==> config.mk <==
export PLATFORM = ihp-sg13g2
export DESIGN_NAME = spi_reg_frame_ctrl
export DESIGN_NICKNAME = d
export VERILOG_FILES = /design/src/rtl/spi_reg_frame_ctrl.sv
export SDC_FILE = /design/constraint.sdc
export NUM_CORES = 1
export LEC_CHECK = 0
export BUFFER_PORTS_ARGS = -buffer_cell sg13g2_buf_2
export CELL_PAD_IN_SITES_DETAIL_PLACEMENT = 1
export CELL_PAD_IN_SITES_GLOBAL_PLACEMENT = 2
export CORE_MARGIN = 25
export CORE_UTILIZATION = 30
export DETAILED_ROUTE_END_ITERATION = 6
export PLACE_DENSITY_LB_ADDON = 0.08
export SLEW_MARGIN = 0
export SYNTH_ARGS = -nofsm -noshare
export SYNTH_HDL_FRONTEND = slang
export SYNTH_SLANG_ARGS = --single-unit
export TNS_END_PERCENT = 10
==> constraint.sdc <==
create_clock -name sysClk -period 1 [get_ports sysClk]
set_input_delay 0 -clock sysClk [delete_from_list [all_inputs] [get_ports sysClk]]
set_output_delay 0 -clock sysClk [all_outputs]
set_load 0.1 [all_outputs]
==> src/rtl/spi_reg_frame_ctrl.sv <==
// Frame controller above the SPI byte slave: command byte + auto-incrementing burst onto a register bus.
// Optional frame-abort timeout enabled with `define SPI_TIMEOUT_EN.
module spi_reg_frame_ctrl #(
  parameter int         ADDR_W      = 7,
  parameter logic [7:0] IDLE_TX     = 8'hA5,
  parameter int         TIMEOUT_CYC = 4096
) (
  input  logic              sysClk,
  input  logic              rstN,
  input  logic              ssN,
  input  logic [7:0]        rxByte,
  input  logic              rxValid,
  output logic [7:0]        txByte,
  output logic [ADDR_W-1:0] regAddr,
  output logic              regWrEn,
  output logic [7:0]        regWrData,
  output logic              regRdEn,
  input  logic [7:0]        regRdData,
  output logic              frameActive,
  output logic [7:0]        errCount
);

  localparam logic [2:0] S_IDLE  = 3'd0;
  localparam logic [2:0] S_CMD   = 3'd1;
  localparam logic [2:0] S_WDATA = 3'd2;
  localparam logic [2:0] S_RDATA = 3'd3;
  localparam logic [2:0] S_ABORT = 3'd4;
  localparam logic [7:0] ABORT_TX = 8'hEE;
  localparam logic [ADDR_W-1:0] ADDR_ONE = 1;

  logic [2:0]        state;
  logic [ADDR_W-1:0] addr;
  logic              ss_meta, ss_s, ss_d;
  logic              frame_start, frame_end;
  logic              busy;
  logic              abort_go;

  // Sync flops idle high so a reset with SS already low still yields a frame start.
  always_ff @(posedge sysClk or negedge rstN) begin
    if (!rstN) begin
      ss_meta <= 1'b1;
      ss_s    <= 1'b1;
      ss_d    <= 1'b1;
    end else begin
      ss_meta <= ssN;
      ss_s    <= ss_meta;
      ss_d    <= ss_s;
    end
  end

  assign frame_start = ss_d & ~ss_s;
  assign frame_end   = ~ss_d & ss_s;
  assign busy        = (state == S_CMD) || (state == S_WDATA) || (state == S_RDATA);

`ifdef SPI_TIMEOUT_EN
  localparam int TW = $clog2(TIMEOUT_CYC + 1);
  localparam logic [TW-1:0] TMO_LIM = TW'(TIMEOUT_CYC);
  logic [TW-1:0] tmo_cnt;

  always_ff @(posedge sysClk or negedge rstN) begin
    if (!rstN)                      tmo_cnt <= '0;
    else if (frame_start || rxValid) tmo_cnt <= '0;
    else if (tmo_cnt != TMO_LIM)    tmo_cnt <= tmo_cnt + 1'b1;
  end

  // A byte arriving on the expiry cycle or a concurrent frame end wins over the abort.
  assign abort_go = busy && (tmo_cnt == TMO_LIM) && !rxValid && !frame_end;

  always_ff @(posedge sysClk or negedge rstN) begin
    if (!rstN)                              errCount <= '0;
    else if (abort_go && errCount != 8'hFF) errCount <= errCount + 8'd1;
  end
`else
  logic unused_tmo;
  assign unused_tmo = |TIMEOUT_CYC;
  assign abort_go   = 1'b0;
  assign errCount   = '0;
`endif

  always_ff @(posedge sysClk or negedge rstN) begin
    if (!rstN) begin
      state       <= S_IDLE;
      addr        <= '0;
      txByte      <= IDLE_TX;
      regAddr     <= '0;
      regWrEn     <= 1'b0;
      regWrData   <= '0;
      regRdEn     <= 1'b0;
      frameActive <= 1'b0;
    end else begin
      regWrEn <= 1'b0;
      regRdEn <= 1'b0;
      case (state)
        S_IDLE: if (frame_start) begin
          state       <= S_CMD;
          frameActive <= 1'b1;
          txByte      <= IDLE_TX;
        end
        S_CMD: if (rxValid) begin
          addr <= rxByte[ADDR_W-1:0];
          if (rxByte[7]) begin
            state   <= S_RDATA;
            regAddr <= rxByte[ADDR_W-1:0];
            regRdEn <= 1'b1;
          end else begin
            state <= S_WDATA;
          end
        end
        S_WDATA: if (rxValid) begin
          regWrEn   <= 1'b1;
          regWrData <= rxByte;
          regAddr   <= addr;
          addr      <= addr + ADDR_ONE;
          txByte    <= rxByte;
        end
        S_RDATA: begin
          // Read data returns the cycle after the strobe; master's dummy bytes are ignored.
          if (regRdEn) txByte <= regRdData;
          if (rxValid) begin
            addr    <= addr + ADDR_ONE;
            regAddr <= addr + ADDR_ONE;
            regRdEn <= 1'b1;
          end
        end
        S_ABORT: txByte <= ABORT_TX;
        default: state <= S_IDLE;
      endcase
      if (abort_go) begin
        state  <= S_ABORT;
        txByte <= ABORT_TX;
      end
      if (frame_end) begin
        state       <= S_IDLE;
        txByte      <= IDLE_TX;
        frameActive <= 1'b0;
      end
    end
  end

endmodule

* Word level (Yosys, flattened, before mapping)
Cells that the tools add are included.
** Word-level totals
- Output and inout port bits :: 34
- Word-level logic and storage cells :: 69
- Bits of input ports :: 20
- Register bits after elaboration :: 39
** Operators by class
- Multiplexer cells :: 25
- Reduce and logical (&&, ||, !) cells :: 14
- Bitwise logic cells :: 4
- Add/subtract/negate cells :: 1
- Equality and inequality tests :: 14
** Operators by type and width (number)
- $mux W7 :: 5
- $mux W8 :: 4
- $pmux W8 S4 :: 1
- $pmux W7 S3 :: 1
- $pmux W7 S2 :: 1
- $ne A3 B3 Y1 const B :: 4
- $mux W3 :: 3
- $pmux W3 S3 :: 1
- $mux W1 :: 8
- $ne A2 B2 Y1 const B :: 4
- $add A7 B1 Y7 const B :: 1
- $eq A3 B2 Y1 const B :: 2
- $reduce_and A3 Y1 :: 2
- $reduce_bool A2 Y1 :: 3
- $reduce_and A5 Y1 :: 1
- $reduce_bool A5 Y1 :: 1
- $ne A2 B1 Y1 const B :: 2
- $reduce_and A2 Y1 :: 2
- $reduce_and A4 Y1 :: 1
- $eq A3 B1 Y1 const B :: 1
- $eq A3 B3 Y1 const B :: 1
- $logic_not A3 Y1 :: 1
- $reduce_bool A3 Y1 :: 1
- $reduce_or A3 Y1 :: 1
- other kinds (4) :: 6

* Logic depth before layout (Yosys ltp)
Gate-level depths: netlist of the first run.
- Word-level depth :: 5
- Depth in mapped cells :: 7
- Gate-level depth less buffers :: 4

* Least setup slack after synthesis of the first run
OpenSTA, ideal clock, no wires.
- Path type :: register to register
- Start :: register regRdEn
- End :: register txByte[1]
- Required time :: 872 ps
- Arrival time :: 967 ps
- Stages on the path, launching flop included :: 6
- Library setup time :: 128 ps
- Buffers on the path :: 1
- Setup slack :: -95 ps
- Path through :: dfrbpq_1 mux2_1 a221oi_1 buf_2 nand2_1 o21ai_1
** Between the ends
- Word-level cells in the longest chain between the ends :: 2
** RTL lines
- start, declared :: line 17 : output logic regRdEn,
- start signal, assigned :: line 88 : regRdEn <= 1'b0;
- start signal, assigned :: line 92 : regRdEn <= 1'b0;
- start signal, assigned :: line 104 : regRdEn <= 1'b1;
- $ne A3 B3 Y1 (no source line)
- $reduce_and A4 Y1 (no source line)
- end signal, assigned :: line 114 : txByte <= rxByte;
- end signal, assigned :: line 118 : if (regRdEn) txByte <= regRdData;
- end, declared :: line 13 : output logic [7:0] txByte,
No other way between the ends.
A chain may end at the register's enable or synchronous reset.

* Worst setup path after layout of the first run
- Start :: register state[0]
- End :: register txByte[2]
** Between the ends
- Word-level cells in the longest chain between the ends :: 3
** RTL lines
- start, declared :: line 31 : logic [2:0] state;
- start signal, assigned :: line 82 : state <= S_IDLE;
- start signal, assigned :: line 95 : state <= S_CMD;
- start signal, assigned :: line 102 : state <= S_RDATA;
- $eq A3 B2 Y1, or another cell as far along :: line 93 : case (state)
- $ne A3 B3 Y1 (no source line), or another cell as far along
- $reduce_and A4 Y1 (no source line) or $mux W8 (tied branches)
Parallel ways exist; a longest one is shown, timed or not.

==> results of run 1 <==
[state kept, by name, summed over array words and instances, names as in the netlist]
register     cells
regWrEn          1
txByte           8
addr             7
frameActive      1
regRdEn          1
ss_meta          1
state            2
ss_d             1
regWrData        8
regAddr          7
ss_s             1
[per-stage QoR]
stage          setup TNS [ns]  cell area (um2)
2_1_floorplan               0             3690
3_3_place_gp                0             4180
3_5_place_dp                0             4180
4_1_cts                     0             4470
5_1_grt                -0.107             4500
6_report                    0             4500
[worst min-delay path, delay by kind of cell]
kind            cells  cell delay [ns]
buf+inv             1             0.05
simple gates        1             0.05
compound gates      2             0.09
[cell type report]
type	count	area (um2)
fill	854	7080
timing repair buffer	89	896
sequential	38	1870
clock inverter	2	10.9
inverter	24	131
clock buffer	9	131
tie	8	58.1
multi-input combinational	147	1410
[cell usage in the layout (no fill, tap or decap), types with 8 or more instances in the layout]
cell / n
a21oi_1: 15
a22oi_1: 13
buf_1: 20
buf_2: 54
buf_4: 12
dfrbpq_1: 35
dlygate4sd3_1: 9
inv_1: 26
nand2_1: 28
nor2_1: 12
nor2b_1: 9
o21ai_1: 32
tielo: 8
[report_power, final]
part | switching [mW] | internal [mW] | total [mW]
Sequential | 0.220 | 2.74 | 2.96
Clock | 0.364 | 0.336 | 0.701
Combinational | 1.97 | 0.695 | 2.66
Total | 2.55 | 3.77 | 6.32
[worst min-delay path by stage]
stage,slack (ns),depth (start not counted),from,to
after global placement,0.11,2,ssN,ss_meta
after floorplan,0.05,1,ssN,ss_meta
after detailed placement,0.11,2,ssN,ss_meta
after global routing,0.005,1,rstN,regAddr[0]
after CTS,0.002,4,regRdData[7],txByte[7]
final,0.01,4,regRdData[7],txByte[7]
[cells by family (layout without fill, tap and decap cells)]
logic type	count (synthesis)	after routing	share of synthesized area
other cells	1	8	0.00199
compound gates	62	62	0.162
buf+inv	49	124	0.103
xor+xnor	5	5	0.0199
simple gates	73	73	0.167
flops	38	38	0.511
mux	7	7	0.0349
[layer usage]
layer   vias to the layer above  global-route usage  part of all wire
Metal3                       12              0.0823              0.49
Metal5                        -                   0                 0
Metal4                        0            0.000174            0.0054
Metal1                      956                   -                 -
Metal2                      809               0.111              0.51
[repair_timing]
item	4_1_cts	5_1_grt
hold buffers	9	0
setup endpoints to repair	1	29
hold endpoints to repair	9	0
resized for setup	1	9
pin swaps	0	3
==> results.md, run 1 <==
- Worst Setup SP: state[0]
- CTS tree: done
- Buf+Inv Stages, Crit Path: 1
- Synthesized flop and latch total: 38
- Clock-pin slew on the worst setup and hold paths: 0.04 ns
- Boundary pin count: 54
- Mapped Area: 3640 um2
- Register area share after synthesis: 0.511
- Largest net degree at the start of global routing: 9
- Post CTS Setup Buffer Count: 0
- Clock skew: 0.00474 ns
- Cell count after synthesis: 235
- Tcrit/Tclk final: 0.953
- R2R Path End: txByte[2]
- Area growth, synth to finish: 23.7%
- Vias in the first global route: 2,018
- Max-Cap Viols: 0
- IO buf count: 45
- Final worst setup slack: 0.0467 ns
- Tap cell count: 0
- Slowest cell on crit path: dfrbpq_2
- Yosys warns: 1
- DRT Pass-1 Iters: 4
- Initial antenna violation count: 0
- Overall Global Routing Usage: 0.0476
- Synth top area share: 0.511
- Rows: 28
- Clock root buffer: buf_4
- Vias/cell: 5.61
- Top-count cell post-synth: dfrbpq_1
- Ant. Diodes: 0
- Share of cells above drive strength 1: 0.240
- Placed Cells: 297
- Die height: 160 um
- Die width: 160 um
- Status: complete, no violations
- Crit path DAT: 1.05 ns
- # setup viols final: 0
- Startpoint type of the worst setup path: flop
- Max Buffers Root-to-Sink: 2
- RR Startpoint: state[0]
- Kind of critical path: flop to flop
- Gpl congestion: 0.522
- Top delay family on crit path: flip-flops
- Htree depth: 3
- CP Capture Type: flop
- Final hold viol count: 0
- Routed length on Metal4: 47 um
- Finished Layout Cells: 317
- DR iter-0 viols: 55
- CTS sink cnt: 38
- Slew Limit Fails: 0
- Critical-path maximum fanout: 8
- Slew @ Worst Pin: 0.254 ns
- R2R setup slack: 0.05 ns
- PwrDens: 1400 nW/um2
- Worst skew pair latency: 0.23 ns
- Total power: 6.32 mW
- Synth top area cells: dfrbpq_1, o21ai_1, nand2_1
- HPWL reported at the end of detailed placement: 7010 um
- Initial Utilization: 0.314
- DRC: 0
- Slew margin rel.: 0.899
- DR WL/cell: 27.7 um
- Worst r2r path cells: 5
- Final ANT Viol Nets: 0
- Yosys cell types: 25
- Post-layout util: 0.389
- Setup crit end: txByte[2]
- Die area: 25,700 um2
- Global route overflow: 0
- Crit path cell chain: mux2_1 > a221oi_1 > buf_4 > nand2_1 > o21ai_1
- Tmin final: 0.953 ns
- Total Routed Length: 8780 um
- Wl on Metal2: 4460 um
- CORE AREA: 11,600 um2
- First-pass GRT wire length: 13,600 um
- Instance count on the critical path: 5
- Top cell type by total area after synthesis: dfrbpq_1
- Commonest cells in the synthesized netlist: dfrbpq_1, o21ai_1, nand2_1
- RSZ-0062 raised after global routing: yes
- CP required: 1.10 ns
- Main synth FF type: dfrbpq_1
- FMAX: 1050 MHz
- Hold WS: 0.0112 ns
- Metal3 wire len: 4280 um
- Dpl ws: 0.0193 ns
- Pleak: 440 nW
- Final #Nets: 337
- Max-fanout violation count: 0
- Total number of vias: 1,777
- Peak VDD IR: 8.20 mV
- CP max stage delay: 0.21 ns
- CTS Buf Count: 9
- Worst Hold Class: input pin to flop
- Synth Area per Inst: 15.5 um2
No activity file was read; power rests on OpenSTA's default activity.
==> inputs of run 2 (changes only) <==
RECOVER_POWER = 50   (was unset)
clock period = 1.1 ns   (was 1 ns; I/O delays follow)
==> results.md, run 2 (synthesis results as in run 1) <==
- Comb power frac: 0.412
- Worst Hold Class: input pin to flop
- PwrDens: 1280 nW/um2
- Critical-path maximum fanout: 8
- FMAX: 1020 MHz
- Status: complete, no violations
- Vias in the first global route: 2,056
- Dpl ws: 0.0317 ns
- Int Power: 3.37 mW
- Initial antenna violation count: 0
- Area growth, synth to finish: 21.7%
- Top delay family on crit path: buffers and inverters
- Overall Global Routing Usage: 0.0482
- Pleak: 438 nW
- Sequential Power Share: 0.475
- CORE AREA: 11,600 um2
- Clk pwr share: 0.113
- Largest registers: regWrData x8, txByte x8
- CP required: 1.21 ns
- Tcrit/Tclk final: 0.889
- Max Buffers Root-to-Sink: 2
- DRT Pass-1 Iters: 4
- # setup viols final: 0
- Kind of critical path: flop to flop
- Net Sw Frac: 0.405
- Crit path cell chain: buf_1 > nand3b_1 > buf_4 > buf_2 > nand2_1 > o21ai_1
- Worst skew pair latency: 0.23 ns
- Clock root buffer: buf_4
- Vias/cell: 5.71
- Final worst setup slack: 0.122 ns
- CP max stage delay: 0.26 ns
- Peak VDD IR: 14.0 mV
- Die area: 25,700 um2
- CP Capture Type: flop
- Startpoint type of the worst setup path: flop
- DR WL/cell: 27.5 um
- HPWL reported at the end of detailed placement: 6930 um
- Die height: 160 um
- Fillers: 851
- DRC: 0
- CTS sink cnt: 38
- Gpl congestion: 0.511
- Final #Nets: 336
- Max-fanout violation count: 0
- Rows: 28
- Slowest cell on crit path: dfrbpq_1
- Max-Cap Viols: 0
- Htree depth: 3
- Boundary pin count: 54
- Most common cell after layout, fill and taps aside: buf_2
- Initial Utilization: 0.314
- Largest net degree at the start of global routing: 9
- First-pass GRT wire length: 13,700 um
- Die width: 160 um
- Slew @ Worst Pin: 0.426 ns
- Slew Limit Fails: 0
- Setup TNS: 0 ns
- Final hold viol count: 0
- Tap cell count: 0
- CTS tree: done
- Net switching power: 2.30 mW
- Ant. Diodes: 0
- Final ANT Viol Nets: 0
- IO buf count: 45
- Total number of vias: 1,803
- Total Routed Length: 8690 um
- DR iter-0 viols: 41
- Clock skew: 0.00572 ns
- Share of cells above drive strength 1: 0.165
- Tmin final: 0.978 ns
- Global route overflow: 0
- Clock-pin slew on the worst setup and hold paths: 0.04 ns
- RSZ-0062 raised after global routing: no
- Buf+Inv Stages, Crit Path: 3
- Commonest cells after routing, fill and taps aside: buf_2, dfrbpq_1, buf_1, o21ai_1, nand2_1
- CTS Buf Count: 9
- Crit path DAT: 1.09 ns
- Slew margin rel.: 0.830
[run 2: changes by cell type in the layout (fill, tap and decap cells not counted), moves of 2 or more]
cell           change
buf_1             +15
dlygate4sd3_1      +3
buf_2             -16
dfrbpq_1           +2
buf_8              -3
dfrbpq_2           -2
[run 2: power by group through the flow]
stage,Clock [mW],Sequential (mW),Combinational (mW)
2_1_floorplan,0,3.69,0.871
3_3_place_gp,0,2.72,2.36
3_5_place_dp,0,2.73,2.35
4_1_cts,0.670,2.70,2.39
5_1_grt,0.731,2.75,2.50
6_report,0.640,2.69,2.33
[run 2: cell type report]
cell class / count / area [um2] / share of cell area
Clock buffer: 9 / 131 / 0.0295
Clock inverter: 2 / 10.9 / 0.00246
Inverter: 24 / 131 / 0.0295
Multi-Input combinational cell: 147 / 1400 / 0.316
Sequential cell: 38 / 1860 / 0.421
Tie cell: 8 / 58.1 / 0.0131
Timing Repair Buffer: 88 / 838 / 0.189
[run 2: final timing paths]
check	depth (start not counted)	slack, ns	start	to
worst min-delay path	3	0.01	regRdData[3]	txByte[3]
worst max-delay path	6	0.12	state[1]	regWrData[6]
max in group asynchronous	3	0.51	rstN	regWrData[5]
min in group asynchronous	1	0.12	rstN	regRdEn
worst max register to register	6	0.12	state[1]	regWrData[6]
worst min register to register	0	0.20	ss_meta	ss_s
[run 2: worst register-to-register path, stage delays in order, from the launching register on]
cell and delay, ns:
dfrbpq_1 0.26, buf_1 0.15, nand3b_1 0.11, buf_4 0.12, buf_2 0.12, nand2_1 0.06, o21ai_1 0.04
[run 2: timing repair]
item / CTS / global route
hold buffers: 12 / 0
gates resized for setup: 0 / 4
setup endpoints to repair: 0 / 21
endpoints found under the hold margin: 13 / 0
setup buffers: 0 / 0
[run 2: through the flow]
stage          cells  utilization  instance area, um2  power [mW]  hold slack (ns)
2_1_floorplan    242            -                3690        4.56           0.0508
3_3_place_gp     293        0.355                4110        5.08            0.111
3_5_place_dp     293        0.355                4110        5.08            0.111
4_1_cts          316        0.384                4450        5.76          0.00352
5_1_grt          316        0.383                4430        5.98           0.0214
6_report         316        0.383                4430        5.66           0.0124
[run 2: routing by layer]
| metal | wire [um] | GRT usage | up-vias | part of all wire |
|---|---|---|---|---|
| Metal2 | 4620 | 0.117 | 847 | 0.53 |
| Metal1 | - | - | 954 | - |
| Metal3 | 4060 | 0.0798 | 2 | 0.47 |
| Metal4 | 5 | 0 | 0 | 0.00058 |
| Metal5 | 0 | 0 | - | 0 |
